<file path="src/rtl/armips_run_ctrl_pkg.sv">
// Shared types and defaults for the ARM/MIPS run/step controller.
// Latency: n/a (types and constants only).
// Backpressure: n/a.
package armips_run_ctrl_pkg;

    typedef enum logic [1:0] {
        S_RST  = 2'b00,
        S_HALT = 2'b01,
        S_STEP = 2'b10,
        S_RUN  = 2'b11
    } run_state_t;

    // 10 ms at 50 MHz
    localparam int DEBOUNCE_CYCLES_DEF   = 500000;
    localparam int RESET_HOLD_CYCLES_DEF = 16;

endpackage

</file>
<file path="src/rtl/run_ctrl_debounce.sv">
// Push-button conditioner: 2-FF synchronizer, stability filter, rising-edge press pulse.
// Latency: press is high 2 + DEBOUNCE_CYCLES cycles after the raw level settles.
// Backpressure: none; a press is a single-cycle pulse that the consumer must take or lose.
module run_ctrl_debounce
    import armips_run_ctrl_pkg::*;
#(
    parameter int DEBOUNCE_CYCLES = DEBOUNCE_CYCLES_DEF
) (
    input  logic clk,
    input  logic rst_n,
    input  logic btn,
    output logic press
);

    localparam int CW = (DEBOUNCE_CYCLES > 1) ? $clog2(DEBOUNCE_CYCLES) : 1;
    localparam logic [CW-1:0] CNT_LAST = CW'(DEBOUNCE_CYCLES - 1);

    logic          sync1;
    logic          sync2;
    logic          level;
    logic          level_q;
    logic [CW-1:0] cnt;

    // Bring the raw button into the clk domain.
    always_ff @(posedge clk or negedge rst_n) begin
        if (!rst_n) begin
            sync1 <= 1'b0;
            sync2 <= 1'b0;
        end else begin
            sync1 <= btn;
            sync2 <= sync1;
        end
    end

    // Accept a new level only after it has differed from the current one for
    // DEBOUNCE_CYCLES consecutive samples; a sample matching the old level restarts.
    always_ff @(posedge clk or negedge rst_n) begin
        if (!rst_n) begin
            level <= 1'b0;
            cnt   <= '0;
        end else if (sync2 == level) begin
            cnt <= '0;
        end else if (cnt == CNT_LAST) begin
            level <= sync2;
            cnt   <= '0;
        end else begin
            cnt <= cnt + CW'(1);
        end
    end

    // Delayed copy of the debounced level for edge detection.
    always_ff @(posedge clk or negedge rst_n) begin
        if (!rst_n) begin
            level_q <= 1'b0;
        end else begin
            level_q <= level;
        end
    end

    assign press = level & ~level_q;

endmodule

</file>
<file path="src/rtl/armips_run_controller.sv">
// Run/halt/single-step/soft-reset sequencer for the ARM/MIPS core plus display latch;
// optional executed-cycle counter under ARMIPS_RUN_CTRL_CYCLE_CNT_EN.
// Latency: state and outputs update on the edge after a debounced press; no backpressure.
module armips_run_controller
    import armips_run_ctrl_pkg::*;
#(
    parameter int DEBOUNCE_CYCLES   = DEBOUNCE_CYCLES_DEF,
    parameter int RESET_HOLD_CYCLES = RESET_HOLD_CYCLES_DEF,
    parameter int CNT_W             = 32
) (
    input  logic              clk,
    input  logic              reset,
    input  logic              btn_run,
    input  logic              btn_step,
    input  logic              btn_rst,
    input  logic [31:0]       inst,
    output logic              cpu_halt,
    output logic              cpu_reset,
    output logic [31:0]       inst_shown,
    output logic [1:0]        state
`ifdef ARMIPS_RUN_CTRL_CYCLE_CNT_EN
   ,output logic [CNT_W-1:0]  cycle_count
`endif
);

    localparam int HW = (RESET_HOLD_CYCLES > 1) ? $clog2(RESET_HOLD_CYCLES) : 1;
    localparam logic [HW-1:0] HOLD_LAST = HW'(RESET_HOLD_CYCLES - 1);

    logic       run_press;
    logic       step_press;
    logic       rst_press;
    run_state_t state_q;
    run_state_t state_d;
    logic [HW-1:0] hold_cnt;

    run_ctrl_debounce #(.DEBOUNCE_CYCLES(DEBOUNCE_CYCLES)) u_db_run (
        .clk   (clk),
        .rst_n (reset),
        .btn   (btn_run),
        .press (run_press)
    );

    run_ctrl_debounce #(.DEBOUNCE_CYCLES(DEBOUNCE_CYCLES)) u_db_step (
        .clk   (clk),
        .rst_n (reset),
        .btn   (btn_step),
        .press (step_press)
    );

    run_ctrl_debounce #(.DEBOUNCE_CYCLES(DEBOUNCE_CYCLES)) u_db_rst (
        .clk   (clk),
        .rst_n (reset),
        .btn   (btn_rst),
        .press (rst_press)
    );

    // Next-state logic; soft reset beats run, run beats step.
    always_comb begin
        state_d = state_q;
        if (rst_press) begin
            state_d = S_RST;
        end else begin
            case (state_q)
                S_RST:  if (hold_cnt == HOLD_LAST) state_d = S_HALT;
                S_HALT: begin
                    if (run_press)       state_d = S_RUN;
                    else if (step_press) state_d = S_STEP;
                end
                S_STEP: state_d = S_HALT;
                S_RUN:  if (run_press) state_d = S_HALT;
                default: state_d = S_RST;
            endcase
        end
    end

    // State register with Moore outputs registered from the next state, so
    // outputs always match the state they decode.
    always_ff @(posedge clk or negedge reset) begin
        if (!reset) begin
            state_q   <= S_RST;
            cpu_reset <= 1'b1;
            cpu_halt  <= 1'b1;
        end else begin
            state_q   <= state_d;
            cpu_reset <= (state_d == S_RST);
            cpu_halt  <= (state_d == S_RST) || (state_d == S_HALT);
        end
    end

    // Reset hold timer: counts while in S_RST, restarts on any fresh soft reset.
    always_ff @(posedge clk or negedge reset) begin
        if (!reset) begin
            hold_cnt <= '0;
        end else if (state_q == S_RST && !rst_press && hold_cnt != HOLD_LAST) begin
            hold_cnt <= hold_cnt + HW'(1);
        end else begin
            hold_cnt <= '0;
        end
    end

    // Display latch: follow the core while it executes, freeze when halted.
    always_ff @(posedge clk or negedge reset) begin
        if (!reset) begin
            inst_shown <= '0;
        end else if (state_d == S_RST) begin
            inst_shown <= '0;
        end else if (!cpu_halt) begin
            inst_shown <= inst;
        end
    end

`ifdef ARMIPS_RUN_CTRL_CYCLE_CNT_EN
    // Executed-cycle counter; wraps naturally at 2^CNT_W.
    always_ff @(posedge clk or negedge reset) begin
        if (!reset) begin
            cycle_count <= '0;
        end else if (state_d == S_RST) begin
            cycle_count <= '0;
        end else if (!cpu_halt) begin
            cycle_count <= cycle_count + CNT_W'(1);
        end
    end
`endif

    assign state = state_q;

endmodule

</file>
<file path="config.mk">
export PLATFORM = ihp-sg13g2
export DESIGN_NAME = armips_run_controller
export DESIGN_NICKNAME = d
export VERILOG_FILES = /design/src/rtl/armips_run_ctrl_pkg.sv /design/src/rtl/run_ctrl_debounce.sv /design/src/rtl/armips_run_controller.sv
export SDC_FILE = /design/constraint.sdc
export NUM_CORES = 1
export LEC_CHECK = 0
export ABC_AREA = 0
export BUFFER_PORTS_ARGS = -buffer_cell sg13g2_buf_2
export CAP_MARGIN = 10
export CORE_MARGIN = 24
export CORE_UTILIZATION = 60
export CTS_CLUSTER_SIZE = 5
export DETAILED_ROUTE_END_ITERATION = 8
export GPL_TIMING_DRIVEN = 0
export MAX_ROUTING_LAYER = Metal4
export PLACE_DENSITY = 0.84
export REMOVE_ABC_BUFFERS = 1
export SLEW_MARGIN = 20
export SYNTH_ARGS = -nofsm -noshare
export SYNTH_HDL_FRONTEND = slang
export SYNTH_SLANG_ARGS = --single-unit
</file>
<file path="constraint.sdc">
create_clock -name clk -period 1.72 [get_ports clk]
set_input_delay 0.43 -clock clk [delete_from_list [all_inputs] [get_ports clk]]
set_output_delay 0.43 -clock clk [all_outputs]
set_load 0.02 [all_outputs]
</file>
==> run_summary.xml, run 1 <==
<?xml version="1.0" encoding="UTF-8"?>
<metrics>
  <group name="status">
    <metric name="outcome" unit="">finished with violations</metric>
    <metric name="failed_checks" unit="">fanout limit</metric>
  </group>
  <group name="cells_and_area">
    <metric name="fin_cells" unit="">603</metric>
    <metric name="layout.area.seq" unit="sq mm">0.00534</metric>
    <metric name="drive_gt1_frac" unit="">0.159</metric>
    <metric name="n_fill_cell" unit="">672</metric>
    <metric name="syn_to_final_growth" unit="%">11.1</metric>
    <metric name="multiInputGateArea" unit="sq mm">0.00345</metric>
    <metric name="antenna_cells" unit="">0</metric>
    <metric name="utilization" unit="">0.684</metric>
    <metric name="num-nets-final" unit="">639</metric>
  </group>
  <group name="placed_design">
    <metric name="placed_cells_incl_taps" unit="">583</metric>
    <metric name="finalWeightedCongestion" unit="">0.707</metric>
    <metric name="dpl.hpwl" unit="microns">12000</metric>
    <metric name="io_buffer_count" unit="">72</metric>
    <metric name="pre_cts_setup_slack" unit="ps">144</metric>
  </group>
  <group name="critical_path">
    <metric name="crit_required" unit="ps">1290</metric>
    <metric name="critical_path.max_stage_delay" unit="ps">200</metric>
    <metric name="timing.rr.start" unit="">u_db_rst.cnt[0]</metric>
    <metric name="setup.reg_to_reg.worst_slack" unit="ps">350</metric>
    <metric name="critPathKind" unit="">reg -&gt; out</metric>
    <metric name="crit_cells" unit="">5</metric>
    <metric name="worstReg2RegEnd" unit="">u_db_rst.cnt[17]</metric>
    <metric name="timing.critical_path.fanout_max" unit="">5</metric>
    <metric name="reg2reg_depth" unit="">5</metric>
    <metric name="worstSetupEndpointType" unit="">output pin</metric>
    <metric name="critical_path_slowest_stage_cell" unit="">dfrbpq_1</metric>
    <metric name="path_common_cell" unit="">buf_1</metric>
    <metric name="arrival" unit="ps">1130</metric>
    <metric name="cpLargestDelayFamily" unit="">buffers and inverters</metric>
    <metric name="crit_path_cell_trace" unit="">buf_1 -&gt; buf_1 -&gt; inv_1 -&gt; buf_1 -&gt; buf_2</metric>
    <metric name="path_buf_inv" unit="">5</metric>
    <metric name="startpoint_type" unit="">flop</metric>
  </group>
  <group name="timing">
    <metric name="final_setup_violation_count" unit="">0</metric>
    <metric name="layout_setup_ws" unit="ps">162</metric>
    <metric name="drv_fanout" unit="">1</metric>
    <metric name="period_needed" unit="ps">1560</metric>
    <metric name="max_freq" unit="MHz">642</metric>
    <metric name="worstMarginPinSlew" unit="ps">341</metric>
    <metric name="grt_setup_unrepaired" unit="">false</metric>
    <metric name="worst_slew_margin_relative_to_its_limit" unit="">0.864</metric>
    <metric name="hold_violations" unit="">0</metric>
    <metric name="timing.final.crit_share" unit="">0.906</metric>
    <metric name="skew" unit="ps">2.73</metric>
    <metric name="timing.final.max_slew_violations" unit="">0</metric>
  </group>
  <group name="synth">
    <metric name="synthDominantAreaCellType" unit="">dfrbpq_1</metric>
    <metric name="postSynthAreaPerCell" unit="sq um">18.4</metric>
    <metric name="ys_types" unit="">28</metric>
    <metric name="synth.area.top_cells" unit="">dfrbpq_1 58%, nor2_1 7.2%, xnor2_1 6.0%, a21oi_1 3.5%, and2_1 3.1%</metric>
    <metric name="synth_common_cells" unit="">109 x dfrbpq_1, 92 x nor2_1, 38 x xnor2_1</metric>
    <metric name="synth_most_common_cell" unit="">dfrbpq_1</metric>
    <metric name="synthDominantCellAreaShare" unit="">0.579</metric>
    <metric name="synth_seq_cells" unit="">109</metric>
    <metric name="ys.flop_type" unit="">dfrbpq_1</metric>
    <metric name="synth.yosys.warnings" unit="">1</metric>
    <metric name="syn_inst" unit="">502</metric>
    <metric name="syn_area" unit="sq mm">0.00922</metric>
    <metric name="yosysSeqAreaShare" unit="">0.579</metric>
  </group>
  <group name="hold_path">
    <metric name="whs_endpoint" unit="">u_db_run.sync1</metric>
    <metric name="worst_hold_startpoint" unit="">btn_run</metric>
    <metric name="worstHoldPathType" unit="">in -&gt; reg</metric>
    <metric name="hold_depth" unit="">1</metric>
  </group>
  <group name="global_route">
    <metric name="grt_usage" unit="">0.103</metric>
    <metric name="largest_net_degree_at_the_start_of_global_routing" unit="">17</metric>
    <metric name="grt_pass1_wl" unit="microns">25500</metric>
    <metric name="grt_pass1_vias" unit="">3948</metric>
    <metric name="initial_antenna_violation_count" unit="">0</metric>
    <metric name="grt_remaining_overflow" unit="">0</metric>
  </group>
  <group name="routing">
    <metric name="drt_pre_antenna_iters" unit="">4</metric>
    <metric name="routed-wl-metal4" unit="microns">396</metric>
    <metric name="via_to_cell_ratio" unit="">6.16</metric>
    <metric name="num_vias" unit="">3714</metric>
    <metric name="detailed_routing_wirelength_on_metal2" unit="microns">8360</metric>
    <metric name="drc" unit="">0</metric>
    <metric name="totalWireLength" unit="microns">15600</metric>
    <metric name="dr_wl_metal3" unit="microns">6820</metric>
    <metric name="drt-initial-drc-count" unit="">297</metric>
    <metric name="avgRoutedWirePerCell" unit="microns">25.8</metric>
    <metric name="postRouteAntennaNets" unit="">0</metric>
  </group>
  <group name="die">
    <metric name="rows" unit="">32</metric>
    <metric name="core-area" unit="sq mm">0.0150</metric>
    <metric name="well_tap_count" unit="">0</metric>
    <metric name="effective_utilization_at_floorplan" unit="">0.616</metric>
    <metric name="io-pin-count" unit="">73</metric>
    <metric name="die_w" unit="microns">172</metric>
    <metric name="die_area" unit="sq mm">0.0296</metric>
    <metric name="chipHeight" unit="microns">172</metric>
  </group>
  <group name="pwr">
    <metric name="worst_ir_drop_vdd" unit="mV">5.32</metric>
    <metric name="report.power.total" unit="mW">4.84</metric>
    <metric name="pwr_density" unit="mW/mm^2">472</metric>
    <metric name="p_leak" unit="nW">355</metric>
  </group>
  <group name="clocking">
    <metric name="post_cts_resize_count" unit="">0</metric>
    <metric name="h-tree-depth" unit="">4</metric>
    <metric name="postCtsSetupRepairBufs" unit="">0</metric>
    <metric name="cts.hold.buffers_added" unit="">0</metric>
    <metric name="clkSinkCount" unit="">109</metric>
    <metric name="clock-root-buffer" unit="">buf_4</metric>
    <metric name="worst_skew_pair.late_latency" unit="ps">340</metric>
    <metric name="tritoncts" unit="">done</metric>
    <metric name="numCtsBuffers" unit="">17</metric>
    <metric name="ctsLongestPathBuffers" unit="">2</metric>
    <metric name="register_clock_pin_slew_on_the_reported_worst_setup_and_hold_paths" unit="ps">40</metric>
  </group>
  <group name="job">
    <metric name="max_cap_viol_count" unit="">0</metric>
  </group>
</metrics>
## worst register-to-register path, delay by kind of cell (launching register included)
kind	cells	stage delay, ps
buf+inv	1	200
flops	1	240
compound gates	1	100
simple gates	3	700
## placed cells by master (no fill, tap or decap), types with 4 or more instances in the layout
cell	netlist	final
inv_1	13	16
nand2b_1	6	6
nor2_1	92	92
nor3_1	10	10
buf_8	3	16
a21oi_2	4	4
nor4_1	16	16
nand3_1	14	14
nand2_1	21	21
or3_1	5	5
mux2_1	5	5
dfrbpq_1	109	109
buf_2	11	72
buf_1	17	45
xor2_1	14	14
and2_1	32	32
o21ai_1	7	7
and4_1	5	5
nand4_1	15	15
xnor2_1	38	38
a21oi_1	36	36
nor2b_1	11	11
## worst max-delay path by stage
stage | to | slack (ps) | startpoint
after floorplan | cpu_halt | 420 | cpu_halt
after global placement | hold_cnt[1] | -240 | reset
after detailed placement | inst_shown[19] | 140 | reset
after CTS | cpu_halt | 150 | cpu_halt
after global routing | cpu_halt | 50 | cpu_halt
final | cpu_halt | 160 | cpu_halt
## state kept, by name, indices dropped and copies added, names as in the netlist, 2 cells and up
register       count
state              2
u_db_step.cnt     19
hold_cnt           4
inst_shown        32
u_db_run.cnt      19
u_db_rst.cnt      19
## power breakdown
part	switching (mW)	internal [mW]	total, mW
registers	0.0151	3.44	3.45
clock network	0.577	0.708	1.28
logic	0.0615	0.0396	0.101
total	0.654	4.18	4.84
## final cells by class
class,instances,share of cell area
clock buffer,17,0.0383
clock inverter,3,0.00159
inverter,13,0.00691
multi-input combinational,344,0.336
sequential,109,0.521
timing repair buffer,117,0.0956
## cells by family after synthesis
family	after synthesis	share of synthesized area
multiplexers	5	0.00983
AO/OA/AOI/OAI	50	0.0527
AND/OR/NAND/NOR	237	0.229
buffers and inverters	49	0.0474
XOR/XNOR	52	0.0818
flip-flops	109	0.579
## routing by layer
layer	track usage	vias up	share of wire
Metal3	0.112	78	0.44
Metal4	0.00185	0	0.025
Metal5	-	-	0
Metal2	0.193	1685	0.54
Metal1	-	1951	-
## metrics by stage
step	setup TNS [ps]	hold WS, ps	cell area [sq um]
floorplan	0	184	8860
global placement	-23830	186	9510
detailed placement	0	185	9840
global route	0	142	10200
finish	0	178	10200
CTS	0	163	10200
No activity file was read; power rests on OpenSTA's default activity.
==> run 2: changes to the inputs <==
Settings changed: ABC_AREA 0 to 1, PLACE_DENSITY 0.84 to 0.85.
==> run 2 against run 1 <==
Sequential cell count is the same. Sequential power is essentially flat. Clock power is essentially flat. Critical endpoint is now u_db_rst.cnt[18]. Routed wire length shrank 0.69%. The run still ends with fanout limit unresolved. Via count grew 4.0%. Design area shrank 1.5%.
==> run_summary.xml, run 2 <==
<?xml version="1.0" encoding="UTF-8"?>
<metrics>
  <group name="synth">
    <metric name="postSynthAreaPerCell" unit="sq um">17.1</metric>
    <metric name="ys_types" unit="">23</metric>
    <metric name="ys.flop_type" unit="">dfrbpq_1</metric>
    <metric name="yosysSeqAreaShare" unit="">0.629</metric>
    <metric name="synth_common_cells" unit="">109 x dfrbpq_1, 87 x inv_1, 67 x nor2_1</metric>
    <metric name="synthDominantAreaCellType" unit="">dfrbpq_1</metric>
    <metric name="syn_area" unit="sq mm">0.00849</metric>
    <metric name="synth_most_common_cell" unit="">dfrbpq_1</metric>
    <metric name="synth.yosys.warnings" unit="">1</metric>
    <metric name="synthDominantCellAreaShare" unit="">0.629</metric>
    <metric name="syn_inst" unit="">496</metric>
    <metric name="synth.area.top_cells" unit="">dfrbpq_1 63%, nor2_1 5.7%, inv_1 5.6%, nor3_1 5.5%, nand3_1 4.3%</metric>
    <metric name="synth_seq_cells" unit="">109</metric>
  </group>
  <group name="routing">
    <metric name="postRouteAntennaNets" unit="">0</metric>
    <metric name="via_to_cell_ratio" unit="">5.89</metric>
    <metric name="totalWireLength" unit="microns">15500</metric>
    <metric name="drc" unit="">0</metric>
    <metric name="avgRoutedWirePerCell" unit="microns">23.6</metric>
    <metric name="drt-initial-drc-count" unit="">209</metric>
    <metric name="drt_pre_antenna_iters" unit="">4</metric>
    <metric name="num_vias" unit="">3861</metric>
  </group>
  <group name="clocking">
    <metric name="ctsLongestPathBuffers" unit="">2</metric>
    <metric name="clock-root-buffer" unit="">buf_4</metric>
    <metric name="worst_skew_pair.late_latency" unit="ps">330</metric>
    <metric name="tritoncts" unit="">done</metric>
    <metric name="h-tree-depth" unit="">4</metric>
    <metric name="clkSinkCount" unit="">109</metric>
    <metric name="register_clock_pin_slew_on_the_reported_worst_setup_and_hold_paths" unit="ps">40</metric>
    <metric name="numCtsBuffers" unit="">17</metric>
  </group>
  <group name="hold_path">
    <metric name="worst_hold_startpoint" unit="">btn_step</metric>
    <metric name="hold_depth" unit="">1</metric>
    <metric name="worstHoldPathType" unit="">in -&gt; reg</metric>
  </group>
  <group name="die">
    <metric name="chipHeight" unit="microns">167</metric>
    <metric name="die_w" unit="microns">167</metric>
    <metric name="well_tap_count" unit="">0</metric>
    <metric name="rows" unit="">30</metric>
    <metric name="core-area" unit="sq mm">0.0134</metric>
    <metric name="die_area" unit="sq mm">0.0279</metric>
    <metric name="effective_utilization_at_floorplan" unit="">0.631</metric>
    <metric name="io-pin-count" unit="">73</metric>
  </group>
  <group name="cells_and_area">
    <metric name="multiInputGateArea" unit="sq mm">0.00259</metric>
    <metric name="final_cell_mix" unit="">104 x dfrbpq_1, 89 x inv_1, 80 x buf_2</metric>
    <metric name="drive_gt1_frac" unit="">0.194</metric>
    <metric name="layout.cells.most_common" unit="">dfrbpq_1</metric>
    <metric name="antenna_cells" unit="">0</metric>
    <metric name="top_register" unit="">inst_shown</metric>
    <metric name="layout.area.seq" unit="sq mm">0.00535</metric>
    <metric name="utilization" unit="">0.751</metric>
    <metric name="num-nets-final" unit="">692</metric>
    <metric name="number_of_flip_flops_under_the_largest_register_name" unit="">32</metric>
    <metric name="n_fill_cell" unit="">534</metric>
    <metric name="syn_to_final_growth" unit="%">18.9</metric>
  </group>
  <group name="critical_path">
    <metric name="crit_path_cell_trace" unit="">nand3_1 -&gt; nor3_2 -&gt; nand4_1 -&gt; nor3_2 -&gt; nand4_1 -&gt; nor3_2 -&gt; nand3_1 -&gt; nand2b_2 -&gt; nor2b_2</metric>
    <metric name="path_common_cell" unit="">nor3_2</metric>
    <metric name="cp-startpoint" unit="">u_db_rst.cnt[0]</metric>
    <metric name="path_buf_inv" unit="">0</metric>
    <metric name="arrival" unit="ps">1910</metric>
    <metric name="timing.rr.start" unit="">u_db_rst.cnt[0]</metric>
    <metric name="critPathKind" unit="">reg -&gt; reg</metric>
    <metric name="worstSetupEndpointType" unit="">flop</metric>
    <metric name="critical_path.max_stage_delay" unit="ps">210</metric>
    <metric name="startpoint_type" unit="">flop</metric>
    <metric name="timing.critical_path.fanout_max" unit="">5</metric>
    <metric name="reg2reg_depth" unit="">9</metric>
    <metric name="critical_path_slowest_stage_cell" unit="">nor3_2</metric>
    <metric name="crit_required" unit="ps">1940</metric>
    <metric name="crit_cells" unit="">9</metric>
    <metric name="cpLargestDelayFamily" unit="">simple AND/OR/NAND/NOR gates</metric>
  </group>
  <group name="timing">
    <metric name="final_setup_violation_count" unit="">0</metric>
    <metric name="finalSetupTns" unit="ps">0</metric>
    <metric name="period_needed" unit="ps">1690</metric>
    <metric name="timing.final.crit_share" unit="">0.982</metric>
    <metric name="timing.hold.ws" unit="ps">180</metric>
    <metric name="timing.final.max_slew_violations" unit="">0</metric>
    <metric name="drv_fanout" unit="">1</metric>
    <metric name="worst_slew_margin_relative_to_its_limit" unit="">0.898</metric>
    <metric name="skew" unit="ps">5.70</metric>
    <metric name="worstMarginPinSlew" unit="ps">257</metric>
    <metric name="layout_setup_ws" unit="ps">30.7</metric>
    <metric name="grt_setup_unrepaired" unit="">true</metric>
    <metric name="max_freq" unit="MHz">592</metric>
    <metric name="hold_violations" unit="">0</metric>
  </group>
  <group name="global_route">
    <metric name="grt_pass1_vias" unit="">3810</metric>
    <metric name="grt_usage" unit="">0.101</metric>
    <metric name="initial_antenna_violation_count" unit="">0</metric>
    <metric name="grt_pass1_wl" unit="microns">24200</metric>
    <metric name="grt_remaining_overflow" unit="">0</metric>
    <metric name="largest_net_degree_at_the_start_of_global_routing" unit="">17</metric>
  </group>
  <group name="pwr">
    <metric name="p_leak" unit="nW">275</metric>
    <metric name="worst_ir_drop_vdd" unit="mV">7.64</metric>
    <metric name="report.power.total" unit="mW">4.82</metric>
    <metric name="pwr_density" unit="mW/mm^2">478</metric>
  </group>
  <group name="status">
    <metric name="outcome" unit="">finished with violations</metric>
    <metric name="failed_checks" unit="">fanout limit</metric>
  </group>
  <group name="placed_design">
    <metric name="pre_cts_setup_slack" unit="ps">-71.1</metric>
    <metric name="io_buffer_count" unit="">72</metric>
    <metric name="finalWeightedCongestion" unit="">0.747</metric>
    <metric name="dpl.hpwl" unit="microns">11500</metric>
  </group>
  <group name="job">
    <metric name="max_cap_viol_count" unit="">0</metric>
  </group>
</metrics>
## run 2: cell count changes after synthesis, moves of 26 or more
cell | previous run | this run
o21ai_1 | 7 | 36
a21oi_1 | 36 | 4
and2_1 | 32 | 2
inv_1 | 13 | 87
nand3_1 | 14 | 40
nor3_1 | 10 | 51
xnor2_1 | 38 | 0
## run 2: final timing paths
| path | slack, ps | end |
|---|---|---|
| max reg2reg | 30 | u_db_rst.cnt[18] |
| max | 30 | u_db_rst.cnt[18] |
| min reg2reg | 200 | u_db_rst.sync2 |
| min | 180 | u_db_step.sync1 |
| min in group asynchronous | 650 | u_db_step.level_q |
| max in group asynchronous | 510 | u_db_step.cnt[10] |
## run 2: kinds of logic (layout without fill, tap and decap cells)
family	count (synthesis)	in the layout	synth area share
buf+inv	102	262	0.0686
mux	3	3	0.00641
compound gates	40	40	0.0428
flops	109	109	0.629
simple gates	239	239	0.248
xor+xnor	3	3	0.00513
## run 2: final cells by class
cell class / instances / area share
clock buffers: 17 / 0.0388
inverters: 88 / 0.0478
clock inverters: 3 / 0.00162
multi-input cells: 285 / 0.257
flip-flops and latches: 109 / 0.530
repair buffers: 154 / 0.125
## run 2: timing repair
action / CTS / global route
resized for setup: 2 / 16
setup buffers: 4 / 36
setup endpoints to repair: 21 / 41
hold buffers: 0 / 0
pin swaps: 3 / 19
## run 2: power breakdown
group,internal (mW),switching (mW)
Combinational,0.0389,0.0641
Clock,0.707,0.569
Sequential,3.44,0.00854
## run 2: worst register-to-register path: stages, from the launching register on
cell and delay, ps:
dfrbpq_2 200, nand3_1 130, nor3_2 170, nand4_1 190, nor3_2 180, nand4_1 200, nor3_2 210, nand3_1 160
nand2b_2 50, nor2b_2 90
## run 2: stage by stage
step	instance area [sq um]	cells
after CTS	9800	621
after detailed placement	9360	598
final	10100	656
after global placement	9040	554
after global routing	10100	656
after floorplan	8390	482
## run 2: layer usage
layer | wire [microns] | part of all wire | global-route usage | vias to the layer above
Metal5 | 0 | 0 | - | -
Metal4 | 435 | 0.028 | 0.000318 | 0
Metal2 | 8250 | 0.53 | 0.187 | 1766
Metal3 | 6780 | 0.44 | 0.113 | 85
Metal1 | - | - | - | 2010
==> run 3: changes to the inputs <==
Settings changed: CORE_UTILIZATION 60 to 30, PLACE_DENSITY 0.85 to 0.47.
==> run 3 against run 2 <==
The run still ends with fanout limit unresolved. Power up 18%. Via count down 4.6%. Fmax up 4.0%. Worst hold slack better by 12 ps. Critical path depth up 5. Register-to-register slack better by 60 ps. Clock-buffer cell count unchanged. Non-clock buffer count down 7. Critical endpoint is now u_db_run.cnt[18]. Largest cell class unchanged.
==> run_summary.xml, run 3 (synthesized netlist as in run 2, its figures left out) <==
<?xml version="1.0" encoding="UTF-8"?>
<metrics>
  <group name="die">
    <metric name="chipHeight" unit="microns">216</metric>
    <metric name="effective_utilization_at_floorplan" unit="">0.311</metric>
    <metric name="core-area" unit="sq mm">0.0273</metric>
    <metric name="io-pin-count" unit="">73</metric>
    <metric name="well_tap_count" unit="">0</metric>
    <metric name="rows" unit="">43</metric>
    <metric name="die_area" unit="sq mm">0.0467</metric>
    <metric name="die_w" unit="microns">216</metric>
  </group>
  <group name="pwr">
    <metric name="power.share.switching" unit="">0.140</metric>
    <metric name="net_sw_power" unit="mW">0.794</metric>
    <metric name="share_seq_of_total_power" unit="">0.608</metric>
    <metric name="p_int" unit="mW">4.88</metric>
    <metric name="report.power.total" unit="mW">5.67</metric>
    <metric name="combinationalPowerShare" unit="">0.018</metric>
    <metric name="pwr_density" unit="mW/mm^2">544</metric>
    <metric name="clkPwrFrac" unit="">0.374</metric>
    <metric name="p_leak" unit="nW">1110</metric>
    <metric name="worst_ir_drop_vdd" unit="mV">6.48</metric>
  </group>
  <group name="critical_path">
    <metric name="timing.rr.start" unit="">u_db_run.cnt[0]</metric>
    <metric name="path_buf_inv" unit="">1</metric>
    <metric name="arrival" unit="ps">1800</metric>
    <metric name="cpLargestDelayFamily" unit="">simple AND/OR/NAND/NOR gates</metric>
    <metric name="crit_required" unit="ps">1900</metric>
    <metric name="worstSetupEndpointType" unit="">flop</metric>
    <metric name="crit_cells" unit="">14</metric>
    <metric name="critical_path_slowest_stage_cell" unit="">dfrbpq_2</metric>
    <metric name="reg2reg_depth" unit="">14</metric>
    <metric name="cp-startpoint" unit="">u_db_run.cnt[0]</metric>
    <metric name="timing.critical_path.fanout_max" unit="">4</metric>
    <metric name="startpoint_type" unit="">flop</metric>
    <metric name="critPathKind" unit="">reg -&gt; reg</metric>
    <metric name="critical_path.max_stage_delay" unit="ps">190</metric>
    <metric name="crit_path_cell_trace" unit="">nand3_1 -&gt; nor2b_2 -&gt; nand2_2 -&gt; nor2b_2 -&gt; nand2_2 -&gt; nor2_2 -&gt; nand2_2 -&gt; nor2b_2 -&gt; nand3_1 -&gt; nor3_2 -&gt; buf_2 -&gt; nand3_1 -&gt; nand2_1 -&gt; a21oi_1</metric>
  </group>
  <group name="timing">
    <metric name="drv_fanout" unit="">1</metric>
    <metric name="final_setup_violation_count" unit="">0</metric>
    <metric name="timing.final.crit_share" unit="">0.944</metric>
    <metric name="max_freq" unit="MHz">616</metric>
    <metric name="hold_violations" unit="">0</metric>
    <metric name="skew" unit="ps">4.87</metric>
    <metric name="worstMarginPinSlew" unit="ps">246</metric>
    <metric name="layout_setup_ws" unit="ps">95.6</metric>
    <metric name="worst_slew_margin_relative_to_its_limit" unit="">0.902</metric>
    <metric name="timing.final.max_slew_violations" unit="">0</metric>
    <metric name="period_needed" unit="ps">1620</metric>
    <metric name="grt_setup_unrepaired" unit="">true</metric>
  </group>
  <group name="placed_design">
    <metric name="dpl.hpwl" unit="microns">11900</metric>
    <metric name="post_dp_cell_area" unit="sq mm">0.00934</metric>
    <metric name="pre_cts_setup_slack" unit="ps">-254</metric>
    <metric name="finalWeightedCongestion" unit="">0.653</metric>
    <metric name="placed_cells_incl_taps" unit="">595</metric>
    <metric name="io_buffer_count" unit="">72</metric>
  </group>
  <group name="routing">
    <metric name="routed-wl-metal4" unit="microns">60</metric>
    <metric name="totalWireLength" unit="microns">15900</metric>
    <metric name="num_vias" unit="">3682</metric>
    <metric name="drt-initial-drc-count" unit="">84</metric>
    <metric name="detailed_routing_wirelength_on_metal2" unit="microns">8850</metric>
    <metric name="via_to_cell_ratio" unit="">5.67</metric>
    <metric name="dr_wl_metal3" unit="microns">6960</metric>
    <metric name="drt_pre_antenna_iters" unit="">4</metric>
    <metric name="postRouteAntennaNets" unit="">0</metric>
    <metric name="avgRoutedWirePerCell" unit="microns">24.5</metric>
    <metric name="drc" unit="">0</metric>
  </group>
  <group name="cells_and_area">
    <metric name="num-nets-final" unit="">685</metric>
    <metric name="fin_area" unit="sq mm">0.0104</metric>
    <metric name="final_cell_mix" unit="">105 x dfrbpq_1, 89 x inv_1, 79 x buf_2</metric>
    <metric name="fin_cells" unit="">649</metric>
    <metric name="syn_to_final_growth" unit="%">22.7</metric>
    <metric name="top_register" unit="">inst_shown</metric>
    <metric name="drive_gt1_frac" unit="">0.197</metric>
    <metric name="utilization" unit="">0.381</metric>
    <metric name="antenna_cells" unit="">0</metric>
    <metric name="layout.cells.most_common" unit="">dfrbpq_1</metric>
    <metric name="number_of_flip_flops_under_the_largest_register_name" unit="">32</metric>
  </group>
  <group name="clocking">
    <metric name="numCtsBuffers" unit="">17</metric>
    <metric name="register_clock_pin_slew_on_the_reported_worst_setup_and_hold_paths" unit="ps">30</metric>
    <metric name="tritoncts" unit="">done</metric>
    <metric name="ctsLongestPathBuffers" unit="">2</metric>
    <metric name="clock-root-buffer" unit="">buf_8</metric>
    <metric name="clkSinkCount" unit="">109</metric>
    <metric name="h-tree-depth" unit="">4</metric>
    <metric name="cts.hold.buffers_added" unit="">0</metric>
    <metric name="worst_skew_pair.late_latency" unit="ps">300</metric>
  </group>
  <group name="hold_path">
    <metric name="hold_depth" unit="">0</metric>
    <metric name="worstHoldPathType" unit="">reg -&gt; reg</metric>
    <metric name="worst_hold_startpoint" unit="">u_db_rst.sync1</metric>
  </group>
  <group name="global_route">
    <metric name="grt_usage" unit="">0.0624</metric>
    <metric name="largest_net_degree_at_the_start_of_global_routing" unit="">17</metric>
    <metric name="grt_pass1_wl" unit="microns">24400</metric>
    <metric name="grt_pass1_vias" unit="">3904</metric>
    <metric name="initial_antenna_violation_count" unit="">0</metric>
    <metric name="grt_remaining_overflow" unit="">0</metric>
  </group>
  <group name="status">
    <metric name="outcome" unit="">finished with violations</metric>
    <metric name="failed_checks" unit="">fanout limit</metric>
  </group>
  <group name="job">
    <metric name="max_cap_viol_count" unit="">0</metric>
  </group>
</metrics>
run 3: worst paths after layout:
path,endpoint,slack [ps]
worst max-delay path,u_db_run.cnt[18],100
worst min-delay path,u_db_rst.sync2,190
worst max register to register,u_db_run.cnt[18],100
worst min register to register,u_db_rst.sync2,190
max in group asynchronous,inst_shown[22],530
min in group asynchronous,u_db_step.cnt[7],490
run 3: stage by stage:
stage / setup TNS, ps / hold slack (ps)
final: 0 / 192
after global routing: -143 / 186
after CTS: 0 / 192
after detailed placement: -5160 / 184
after global placement: -67630 / 185
after floorplan: -4800 / 184
run 3: timing repair:
item | in CTS | in global routing
pin swaps | 8 | 20
setup buffers | 7 | 28
resized for setup | 5 | 15
setup endpoints to repair | 38 | 41
run 3: routing by layer:
layer,global-route usage,vias up,part of all wire
Metal1,-,2000,-
Metal2,0.110,1660,0.56
Metal3,0.0742,22,0.44
Metal4,0,0,0.0038
Metal5,-,-,0
run 3: power groups by stage:
| stage | Combinational [mW] | Sequential [mW] | Clock (mW) |
|---|---|---|---|
| floorplan | 0.0208 | 3.48 | 0 |
| global placement | 0.0867 | 3.49 | 0 |
| detailed placement | 0.104 | 3.48 | 0 |
| CTS | 0.104 | 3.45 | 2.17 |
| global route | 0.114 | 3.45 | 2.25 |
| finish | 0.103 | 3.45 | 2.12 |
run 3: area by class of cell:
class,count,area [sq um]
Multi-Input combinational cell,285,2600
Inverter,88,483
Sequential cell,109,5350
Fill cell,1723,16900
Timing Repair Buffer,147,1220
Clock inverter,3,16.3
Clock buffer,17,749
run 3: worst register-to-register path: stages, from the launching register on:
cell and delay [ps]:
dfrbpq_2 190, nand3_1 130, nor2b_2 100, nand2_2 80
nor2b_2 80, nand2_2 70, nor2_2 90, nand2_2 60
nor2b_2 80, nand3_1 170, nor3_2 150, buf_2 120
nand3_1 90, nand2_1 50, a21oi_1 50
